==> config.mk <==
export PLATFORM = ihp-sg13g2
export DESIGN_NAME = mips_multicycle_ctrl_flat
export DESIGN_NICKNAME = d
export VERILOG_FILES = /design/src/rtl/mips_multicycle_ctrl_if.sv /design/src/rtl/mips_multicycle_ctrl.sv /design/src/flat_wrapper.sv
export SDC_FILE = /design/constraint.sdc
export NUM_CORES = 1
export LEC_CHECK = 0
export BUFFER_PORTS_ARGS = -buffer_cell sg13g2_buf_2
export CORE_AREA = 20 20 83 86
export CTS_CLUSTER_SIZE = 7
export DETAILED_ROUTE_END_ITERATION = 8
export DIE_AREA = 0 0 103 106
export PLACE_DENSITY = 0.64
export SLEW_MARGIN = 20
export SYNTH_ARGS = -nofsm -noshare
export SYNTH_HDL_FRONTEND = slang
export SYNTH_SLANG_ARGS = --single-unit
export TNS_END_PERCENT = 1
==> constraint.sdc <==
create_clock -name clk -period 1 [get_ports clk]
set_input_delay 0.1 -clock clk [delete_from_list [all_inputs] [get_ports clk]]
set_output_delay 0.1 -clock clk [all_outputs]
set_load 0.02 [all_outputs]
==> src/rtl/mips_multicycle_ctrl_if.sv <==
// Control/datapath bundle for the multi-cycle MIPS control unit.
// master = control unit (drives mux selects and enables), slave = datapath.
// No storage. Signals are plain wires between the two sides.
interface mips_multicycle_ctrl_if;
  logic [5:0] opcode;
  logic [5:0] funct;
  logic       zero;
  logic       mem_ready;

  logic       mem_read;
  logic       mem_write;
  logic       i_or_d;
  logic       ir_write;
  logic       pc_write;
  logic [1:0] pc_source;
  logic       alu_src_a;
  logic [1:0] alu_src_b;
  logic [3:0] alu_control;
  logic       reg_write;
  logic       reg_dst;
  logic       mem_to_reg;
  logic       instr_done;
  logic       illegal_op;

  modport master (
    input  opcode, funct, zero, mem_ready,
    output mem_read, mem_write, i_or_d, ir_write, pc_write, pc_source,
           alu_src_a, alu_src_b, alu_control, reg_write, reg_dst,
           mem_to_reg, instr_done, illegal_op
  );

  modport slave (
    output opcode, funct, zero, mem_ready,
    input  mem_read, mem_write, i_or_d, ir_write, pc_write, pc_source,
           alu_src_a, alu_src_b, alu_control, reg_write, reg_dst,
           mem_to_reg, instr_done, illegal_op
  );
endinterface

==> src/rtl/mips_multicycle_ctrl.sv <==
// Moore control FSM for a shared-ALU multi-cycle MIPS datapath.
// Latency: R/sw/addi 4, lw 5, beq/bne/j 3 cycles; outputs are combinational from state.
// Backpressure: FETCH, MEM_READ and MEM_WRITE hold (request asserted, no enables) while mem_ready=0.
module mips_multicycle_ctrl (
  input  logic                   clk,
  input  logic                   rstb,
  mips_multicycle_ctrl_if.master bus
);

  // ALU operation encodings (classic MIPS ALU control values).
  localparam logic [3:0] ALU_AND = 4'h0;
  localparam logic [3:0] ALU_OR  = 4'h1;
  localparam logic [3:0] ALU_ADD = 4'h2;
  localparam logic [3:0] ALU_XOR = 4'h3;
  localparam logic [3:0] ALU_SUB = 4'h6;
  localparam logic [3:0] ALU_SLT = 4'h7;
  localparam logic [3:0] ALU_NOR = 4'hC;

  localparam logic [5:0] OP_RTYPE = 6'b000000;
  localparam logic [5:0] OP_LW    = 6'b100011;
  localparam logic [5:0] OP_SW    = 6'b101011;
  localparam logic [5:0] OP_BEQ   = 6'b000100;
  localparam logic [5:0] OP_BNE   = 6'b000101;
  localparam logic [5:0] OP_J     = 6'b000010;
  localparam logic [5:0] OP_ADDI  = 6'b001000;

  localparam logic [1:0] PCS_ALU  = 2'd0;
  localparam logic [1:0] PCS_OUT  = 2'd1;
  localparam logic [1:0] PCS_JMP  = 2'd2;

  localparam logic [1:0] SRCB_B   = 2'd0;
  localparam logic [1:0] SRCB_4   = 2'd1;
  localparam logic [1:0] SRCB_IMM = 2'd2;
  localparam logic [1:0] SRCB_BR  = 2'd3;

  typedef enum logic [3:0] {
    S_FETCH, S_DECODE, S_MEM_ADDR, S_MEM_READ, S_MEM_WB, S_MEM_WRITE,
    S_EXECUTE, S_ALU_WB, S_BRANCH, S_JUMP, S_ADDI_EXEC, S_ADDI_WB
  } state_t;

  state_t r_state;
  state_t w_next;

  // r_active is low for the first cycle after reset release so the first
  // FETCH starts only after an edge has been seen with rstb high.
  logic r_active;
  logic w_gate;

  logic       w_mem_read;
  logic       w_mem_write;
  logic       w_i_or_d;
  logic       w_ir_write;
  logic       w_pc_write;
  logic [1:0] w_pc_source;
  logic       w_alu_src_a;
  logic [1:0] w_alu_src_b;
  logic [3:0] w_alu_control;
  logic       w_reg_write;
  logic       w_reg_dst;
  logic       w_mem_to_reg;
  logic       w_instr_done;
  logic       w_illegal_op;

  logic       w_funct_ok;
  logic [3:0] w_funct_op;

  // R-type funct to ALU operation; shared by EXECUTE and ALU_WB since funct
  // stays stable for the whole instruction.
  always_comb begin
    w_funct_ok = 1'b1;
    w_funct_op = ALU_ADD;
    case (bus.funct)
      6'b100000: w_funct_op = ALU_ADD;
      6'b100010: w_funct_op = ALU_SUB;
      6'b100100: w_funct_op = ALU_AND;
      6'b100101: w_funct_op = ALU_OR;
      6'b100110: w_funct_op = ALU_XOR;
      6'b100111: w_funct_op = ALU_NOR;
      6'b101010: w_funct_op = ALU_SLT;
      default: begin
        w_funct_ok = 1'b0;
        w_funct_op = ALU_ADD;
      end
    endcase
  end

  // State register; any reset edge returns to FETCH, abandoning the instruction.
  always_ff @(posedge clk) begin
    if (!rstb) begin
      r_state  <= S_FETCH;
      r_active <= 1'b0;
    end else begin
      r_active <= 1'b1;
      r_state  <= r_active ? w_next : S_FETCH;
    end
  end

  // Next-state and Moore output decode.
  always_comb begin
    w_next        = r_state;
    w_mem_read    = 1'b0;
    w_mem_write   = 1'b0;
    w_i_or_d      = 1'b0;
    w_ir_write    = 1'b0;
    w_pc_write    = 1'b0;
    w_pc_source   = PCS_ALU;
    w_alu_src_a   = 1'b0;
    w_alu_src_b   = SRCB_B;
    w_alu_control = 4'h0;
    w_reg_write   = 1'b0;
    w_reg_dst     = 1'b0;
    w_mem_to_reg  = 1'b0;
    w_instr_done  = 1'b0;
    w_illegal_op  = 1'b0;

    case (r_state)
      S_FETCH: begin
        w_mem_read    = 1'b1;
        w_alu_src_b   = SRCB_4;
        w_alu_control = ALU_ADD;
        w_pc_source   = PCS_ALU;
        w_ir_write    = bus.mem_ready;
        w_pc_write    = bus.mem_ready;
        w_next        = bus.mem_ready ? S_DECODE : S_FETCH;
      end
      S_DECODE: begin
        // ALUOut <= PC + (imm << 2): branch target precomputed here.
        w_alu_src_b   = SRCB_BR;
        w_alu_control = ALU_ADD;
        case (bus.opcode)
          OP_RTYPE:      w_next = S_EXECUTE;
          OP_LW, OP_SW:  w_next = S_MEM_ADDR;
          OP_BEQ, OP_BNE: w_next = S_BRANCH;
          OP_J:          w_next = S_JUMP;
          OP_ADDI:       w_next = S_ADDI_EXEC;
          default: begin
            w_next       = S_FETCH;
            w_illegal_op = 1'b1;
            w_instr_done = 1'b1;
          end
        endcase
      end
      S_MEM_ADDR: begin
        w_alu_src_a   = 1'b1;
        w_alu_src_b   = SRCB_IMM;
        w_alu_control = ALU_ADD;
        w_next        = (bus.opcode == OP_LW) ? S_MEM_READ : S_MEM_WRITE;
      end
      S_MEM_READ: begin
        w_mem_read = 1'b1;
        w_i_or_d   = 1'b1;
        w_next     = bus.mem_ready ? S_MEM_WB : S_MEM_READ;
      end
      S_MEM_WB: begin
        w_reg_write  = 1'b1;
        w_mem_to_reg = 1'b1;
        w_instr_done = 1'b1;
        w_next       = S_FETCH;
      end
      S_MEM_WRITE: begin
        w_mem_write  = 1'b1;
        w_i_or_d     = 1'b1;
        w_instr_done = bus.mem_ready;
        w_next       = bus.mem_ready ? S_FETCH : S_MEM_WRITE;
      end
      S_EXECUTE: begin
        w_alu_src_a   = 1'b1;
        w_alu_src_b   = SRCB_B;
        w_alu_control = w_funct_op;
        if (w_funct_ok) begin
          w_next = S_ALU_WB;
        end else begin
          w_illegal_op = 1'b1;
          w_instr_done = 1'b1;
          w_next       = S_FETCH;
        end
      end
      S_ALU_WB: begin
        w_alu_control = w_funct_op;
        w_reg_write   = 1'b1;
        w_reg_dst     = 1'b1;
        w_instr_done  = 1'b1;
        w_next        = S_FETCH;
      end
      S_BRANCH: begin
        w_alu_src_a   = 1'b1;
        w_alu_src_b   = SRCB_B;
        w_alu_control = ALU_SUB;
        w_pc_source   = PCS_OUT;
        w_pc_write    = (bus.opcode == OP_BNE) ? !bus.zero : bus.zero;
        w_instr_done  = 1'b1;
        w_next        = S_FETCH;
      end
      S_JUMP: begin
        w_pc_source  = PCS_JMP;
        w_pc_write   = 1'b1;
        w_instr_done = 1'b1;
        w_next       = S_FETCH;
      end
      S_ADDI_EXEC: begin
        w_alu_src_a   = 1'b1;
        w_alu_src_b   = SRCB_IMM;
        w_alu_control = ALU_ADD;
        w_next        = S_ADDI_WB;
      end
      S_ADDI_WB: begin
        w_reg_write  = 1'b1;
        w_instr_done = 1'b1;
        w_next       = S_FETCH;
      end
      default: begin
        w_next = S_FETCH;
      end
    endcase
  end

  // Outputs are held at zero while reset is asserted and for the release cycle,
  // so a reset in the middle of a memory write drops the request at once.
  assign w_gate = rstb & r_active;

  assign bus.mem_read    = w_gate & w_mem_read;
  assign bus.mem_write   = w_gate & w_mem_write;
  assign bus.i_or_d      = w_gate & w_i_or_d;
  assign bus.ir_write    = w_gate & w_ir_write;
  assign bus.pc_write    = w_gate & w_pc_write;
  assign bus.pc_source   = w_gate ? w_pc_source : 2'd0;
  assign bus.alu_src_a   = w_gate & w_alu_src_a;
  assign bus.alu_src_b   = w_gate ? w_alu_src_b : 2'd0;
  assign bus.alu_control = w_gate ? w_alu_control : 4'h0;
  assign bus.reg_write   = w_gate & w_reg_write;
  assign bus.reg_dst     = w_gate & w_reg_dst;
  assign bus.mem_to_reg  = w_gate & w_mem_to_reg;
  assign bus.instr_done  = w_gate & w_instr_done;
  assign bus.illegal_op  = w_gate & w_illegal_op;

endmodule

==> src/flat_wrapper.sv <==
// flat-port wrapper written by rule: the top's interface ports become plain ports
module mips_multicycle_ctrl_flat 
  (clk, rstb, bus_opcode, bus_funct, bus_zero, bus_mem_ready, bus_mem_read, bus_mem_write, bus_i_or_d, bus_ir_write, bus_pc_write, bus_pc_source, bus_alu_src_a, bus_alu_src_b, bus_alu_control, bus_reg_write, bus_reg_dst, bus_mem_to_reg, bus_instr_done, bus_illegal_op);
  mips_multicycle_ctrl_if bus_i ();
  input  logic clk;
  input  logic rstb;
  input wire logic [$bits(bus_i.opcode)-1:0] bus_opcode;
  input wire logic [$bits(bus_i.funct)-1:0] bus_funct;
  input wire logic [$bits(bus_i.zero)-1:0] bus_zero;
  input wire logic [$bits(bus_i.mem_ready)-1:0] bus_mem_ready;
  output wire logic [$bits(bus_i.mem_read)-1:0] bus_mem_read;
  output wire logic [$bits(bus_i.mem_write)-1:0] bus_mem_write;
  output wire logic [$bits(bus_i.i_or_d)-1:0] bus_i_or_d;
  output wire logic [$bits(bus_i.ir_write)-1:0] bus_ir_write;
  output wire logic [$bits(bus_i.pc_write)-1:0] bus_pc_write;
  output wire logic [$bits(bus_i.pc_source)-1:0] bus_pc_source;
  output wire logic [$bits(bus_i.alu_src_a)-1:0] bus_alu_src_a;
  output wire logic [$bits(bus_i.alu_src_b)-1:0] bus_alu_src_b;
  output wire logic [$bits(bus_i.alu_control)-1:0] bus_alu_control;
  output wire logic [$bits(bus_i.reg_write)-1:0] bus_reg_write;
  output wire logic [$bits(bus_i.reg_dst)-1:0] bus_reg_dst;
  output wire logic [$bits(bus_i.mem_to_reg)-1:0] bus_mem_to_reg;
  output wire logic [$bits(bus_i.instr_done)-1:0] bus_instr_done;
  output wire logic [$bits(bus_i.illegal_op)-1:0] bus_illegal_op;
  assign bus_i.opcode = bus_opcode;
  assign bus_i.funct = bus_funct;
  assign bus_i.zero = bus_zero;
  assign bus_i.mem_ready = bus_mem_ready;
  assign bus_mem_read = bus_i.mem_read;
  assign bus_mem_write = bus_i.mem_write;
  assign bus_i_or_d = bus_i.i_or_d;
  assign bus_ir_write = bus_i.ir_write;
  assign bus_pc_write = bus_i.pc_write;
  assign bus_pc_source = bus_i.pc_source;
  assign bus_alu_src_a = bus_i.alu_src_a;
  assign bus_alu_src_b = bus_i.alu_src_b;
  assign bus_alu_control = bus_i.alu_control;
  assign bus_reg_write = bus_i.reg_write;
  assign bus_reg_dst = bus_i.reg_dst;
  assign bus_mem_to_reg = bus_i.mem_to_reg;
  assign bus_instr_done = bus_i.instr_done;
  assign bus_illegal_op = bus_i.illegal_op;
  mips_multicycle_ctrl u_core (.clk(clk), .rstb(rstb), .bus(bus_i));
endmodule
# == After elaboration in Yosys (flattened, before gate mapping) ==
# Index checks and enable logic that the tools add are counted.
# word_totals
output_inout_bits,19
memories,0
mem_bits_ro,0
ff_bits,5
mem_bits_rw,0
latch_bits,0
# classes
shifts,0
n_eq_ne,24
n_bitwise,12
n_reduce_logical,16
n_div,0
n_mul,0
n_lt_le_gt_ge,0
add_sub_neg,0
n_mux,30
# ops
op,n
"equality test 6 bit, second input constant",9
one-hot mux 4 bit (7 select lines),1
one-hot mux 4 bit (6 select lines),1
one-hot mux 4 bit (5 select lines),1
"equality test 4 x 3 -> 1 bit, second input constant",4
"equality test 4 bit, second input constant",4
2-to-1 mux 1 bit,14
OR reduction 7 bit,2
bitwise AND 1 bit,12
"equality test 6 x 3 -> 1 bit, second input constant",2
2-to-1 mux 3 bit,4
one-hot mux 4 bit (3 select lines),1
OR reduction 2 bit,6
"equality test 4 x 2 -> 1 bit, second input constant",2
OR reduction 4 bit,2
"equality test 6 x 2 -> 1 bit, second input constant",1
"equality test 6 x 4 -> 1 bit, second input constant",1
logical NOT 6 bit,1
one-hot mux 2 bit (3 select lines),1
OR reduction 5 bit,1
"equality test 4 x 1 -> 1 bit, second input constant",1
logical NOT 4 bit,1
2-to-1 mux 2 bit,2
2-to-1 mux 4 bit,1
other kinds (7),7

# == Longest topological paths before layout ==
# logic_depth
depth_word,6
mapped_depth,6
mapped_depth_nobuf,5

# == Worst setup path after synthesis ==
# No wires, ideal clock.
# synth_path
path_type,register to output
startpoint,register u_core.r_state[2]
endpoint,output port bus_pc_write
t_required_ps,900
stages_incl_launch_ff,5
slack_ps,-158
n_path_buf,1
t_arrival_ps,1058
path_cell_list,dfrbpq_1 > buf_4 > nor4_1 > and2_1 > nand2b_1
# synth_via
elab_chain_len,3
elab_cells_between_ends,5
cone_classes,eq/ne: 2; mux: 1; bitwise: 1; reduce/logical: 1
# synth_lines
element,line_no,rtl
from (decl),mips_multicycle_ctrl.sv:41,state_t r_state;
from (signal assigned),mips_multicycle_ctrl.sv:94,r_state <= r_active ? w_next : S_FETCH;
equality test 4 bit or logical NOT 4 bit (tied branches),mips_multicycle_ctrl.sv:116,case (r_state)
one-hot mux 1 bit (3 select lines) (*),mips_multicycle_ctrl.sv:116,
bitwise AND 1 bit (*),mips_multicycle_ctrl.sv:225,assign bus.pc_write = w_gate & w_pc_write;
to (decl),flat_wrapper.sv:15,output wire logic [$bits(bus_i.pc_write)-1:0] bus_pc_write;
# Every way passes the cells marked *; elsewhere a longest branch is shown, timed or not.

# == Worst setup path after layout ==
# layout_path
startpoint,register u_core.r_state[3]
endpoint,output port bus_instr_done
# layout_via
elab_chain_len,4
elab_cells_between_ends,11
cone_classes,eq/ne: 8; mux: 1; bitwise: 1; reduce/logical: 1
# layout_lines
element,line_no,rtl
equality test 4 x 3 -> 1 bit or equality test 4 bit (tied branches),mips_multicycle_ctrl.sv:116,
OR reduction 5 bit (no source line),n/a,
one-hot mux 1 bit (4 select lines) (*),mips_multicycle_ctrl.sv:116,
bitwise AND 1 bit (*),mips_multicycle_ctrl.sv:233,assign bus.instr_done = w_gate & w_instr_done;
to (decl),flat_wrapper.sv:23,output wire logic [$bits(bus_i.instr_done)-1:0] bus_instr_done;
# Marks and branches as above.

==> flow_summary.ini <==
[placed_design]
place.port_buffers = 34
gp_congestion = 0.550
place_hpwl_um = 3470

[floorplan]
n_tap_cell = 0
num_rows = 16
io-pin-count = 35
die_w_um = 103
start_util_pct = 40.6
chipHeight_um = 106
coreArea_mm2 = 0.00377
dieArea_mm2 = 0.0109

[status]
violations = setup timing
outcome = finished, violations left

[drt]
finalWirelength_um = 4290
drt_iter0_drc = 63
wl_metal3_um = 1740
wl_metal2_um = 2440
detail_route.vias_per_cell = 5.77
vias = 1130
route.metal4.wl_um = 97
drc = 0
drtPass1Iterations = 4
wire_per_inst_um = 21.9
ant_nets = 0

[finish]
drive_above_1_share_pct = 37.2
area_delta_synth_final_pct = 40.4
antennaDiodeCount = 0
multiInputGateArea_mm2 = 0.00118
fin_nets = 213
finish.utilization_pct = 57.0
final.fill_count = 233
register_area_um2 = 254

[timing]
rsz0062_at_grt = true
min_period_over_period_pct = 108
layout_setup_ws_ns = -0.0774
max_freq_mhz = 928
worst_hold_slack_ns = 0.0662
relSlewSlack_pct = 92.0
fin_crit_ns = 1.08
final-max-slew-violation-count = 0
finalSetupViolCount = 14
fin_worst_skew_ns = 0.00734
finalHoldViolCount = 0
tightest_slew_ns = 0.200
drv_fanout = 0

[clocking]
root_buffer = buf_2
cts_buffer_depth = 2
clkSinkCount = 5
cts.clk_slew.worst_paths_ns = 0.04
insertion_delay_ns = 0.15
cts_tree = done
cts_inserted_buffers = 3
cts_max_level = 1

[global_route]
grt_overflow_total = 0
grt_pass1_vias = 1154
antenna_found_initial = 0
grt_max_degree = 9
grt_pass1_wl_um = 6910
grt_usage_pct = 5.53

[logic_synthesis]
synth.mux.area_fraction_pct = 0
syn-cell-area_mm2 = 0.00153
synthFlopType = dfrbpq_1
syn_inst = 126
ys_types = 34
synth_seq_cells = 5
synth-simple-area-share_pct = 51.1
synth_comb_area_leader = simple AND/OR/NAND/NOR gates
ys_seq_area_share_pct = 16.0
yosys_warnings = 1
synth_compound_area_share_pct = 17.1
synthXorXnorAreaFrac_pct = 3.79
avgSynthCellArea_um2 = 12.2

[setup_path]
worstSetupPathType = reg -> out
worst-r2r-setup-slack_ns = -0.03
path_max_fanout = 5
worstSetupEndpointType = primary output
crit_required_ns = 0.90
start_kind = register
arrival_ns = 0.98

[power]
vdd_ir_drop_max_mv = 1.92
p_per_area_mw_per_mm2 = 250
totalPowerFinal_w = 0.000537
p_leak_nw = 112

[worst_hold_path]
hold_path.class = in -> reg

[job]
maxCapViolCount = 0
==> logic make-up after synthesis <==
logic type,count (synthesis)
and+or+nand+nor,80
AOI/OAI and AO/OA,25
xor gates and xnor gates,4
buffers and inverters,11
DFF,5
other,1
==> per-stage QoR <==
step                      setup WS [ns]  area [µm²]  cells  setup TNS (ns)
after floorplan                 -0.0632        1570    130         -0.0632
after global placement           0.0194        1930    184               0
after detailed placement        -0.0125        1930    184         -0.0125
after CTS                       -0.0734        2100    195          -0.514
after global routing             -0.159        2150    196           -1.83
final                           -0.0774        2150    196          -0.582
==> state kept, by name (all words and copies together), names as in the netlist <==
name	count
u_core.r_active	1
u_core.r_state	4
==> worst paths after layout <==
kind / cells past startpoint / end / startpoint
worst max register to register: 6 / u_core.r_state[1] / u_core.r_state[1]
worst max-delay path: 6 / bus_instr_done / u_core.r_state[3]
worst min register to register: 1 / u_core.r_state[3] / u_core.r_state[2]
worst min-delay path: 1 / u_core.r_active / rstb
==> per-layer routing <==
layer   GRT usage [%]  up-vias  part of all wire, %
Metal1              -      589                    -
Metal3           7.67       25                   41
Metal2           15.6      516                   57
Metal4         0.0920        0                  2.3
Metal5              0        -                    0
==> timing repair <==
action | CTS | global route
setup buffers | 7 | 1
pin swaps | 8 | 1
gates resized for setup | 15 | 9
endpoints found under the setup margin | 15 | 21
hold buffers | 0 | 0
==> layout by cell type, fill, tap and decap left out, drive strengths merged, types with 3 or more instances in the layout <==
master   n
and2     4
nand2b  12
xor2     3
or2      3
a21oi    7
nand3    5
inv      6
nor4    12
o21ai   10
nand4    3
dfrbpq   5
nand2   11
buf     71
a21o     4
nor2     9
nor3     8
tiehi    5
nor2b    9
==> Yosys cell counts, types with 2 or more instances <==
| library cell | count | area share, % |
|---|---|---|
| a21o_1 | 4 | 3.3 |
| a21oi_1 | 6 | 3.6 |
| a221oi_1 | 2 | 1.9 |
| a22oi_1 | 2 | 1.4 |
| and2_1 | 4 | 2.4 |
| buf_16 | 2 | 5.9 |
| buf_4 | 2 | 1.9 |
| dfrbpq_1 | 5 | 16 |
| inv_1 | 5 | 1.8 |
| nand2_1 | 10 | 4.7 |
| nand2b_1 | 11 | 6.5 |
| nand3_1 | 5 | 3.0 |
| nand4_1 | 3 | 2.1 |
| nor2_1 | 8 | 3.8 |
| nor2b_1 | 8 | 4.7 |
| nor3_1 | 8 | 4.7 |
| nor4_1 | 9 | 6.4 |
| nor4_2 | 3 | 4.3 |
| o21ai_1 | 10 | 5.9 |
| or2_1 | 3 | 1.8 |
| xor2_1 | 3 | 2.8 |
==> final cells by class <==
class                   instances  area share [%]
repair buffers                 68            28.9
multi-input cells             109            54.8
clock inverters                 1           0.253
tie cells                       5            1.69
clock buffers                   3            1.27
flip-flops and latches          5            11.8
inverters                       5            1.27
==> power breakdown <==
part           switching (W)  internal, W  total (W)
logic              0.0000762    0.0000651   0.000141
registers         0.00000334     0.000275   0.000278
clock network      0.0000557    0.0000619   0.000118
==> critical path: stages, from the launching register on <==
cell and delay, ns:
dfrbpq_2 0.20, nand2b_2 0.16, buf_1 0.11, nor4_2 0.15
nor4_2 0.07, nand2_1 0.04, buf_2 0.10
Power figures use the tool's default switching activity.
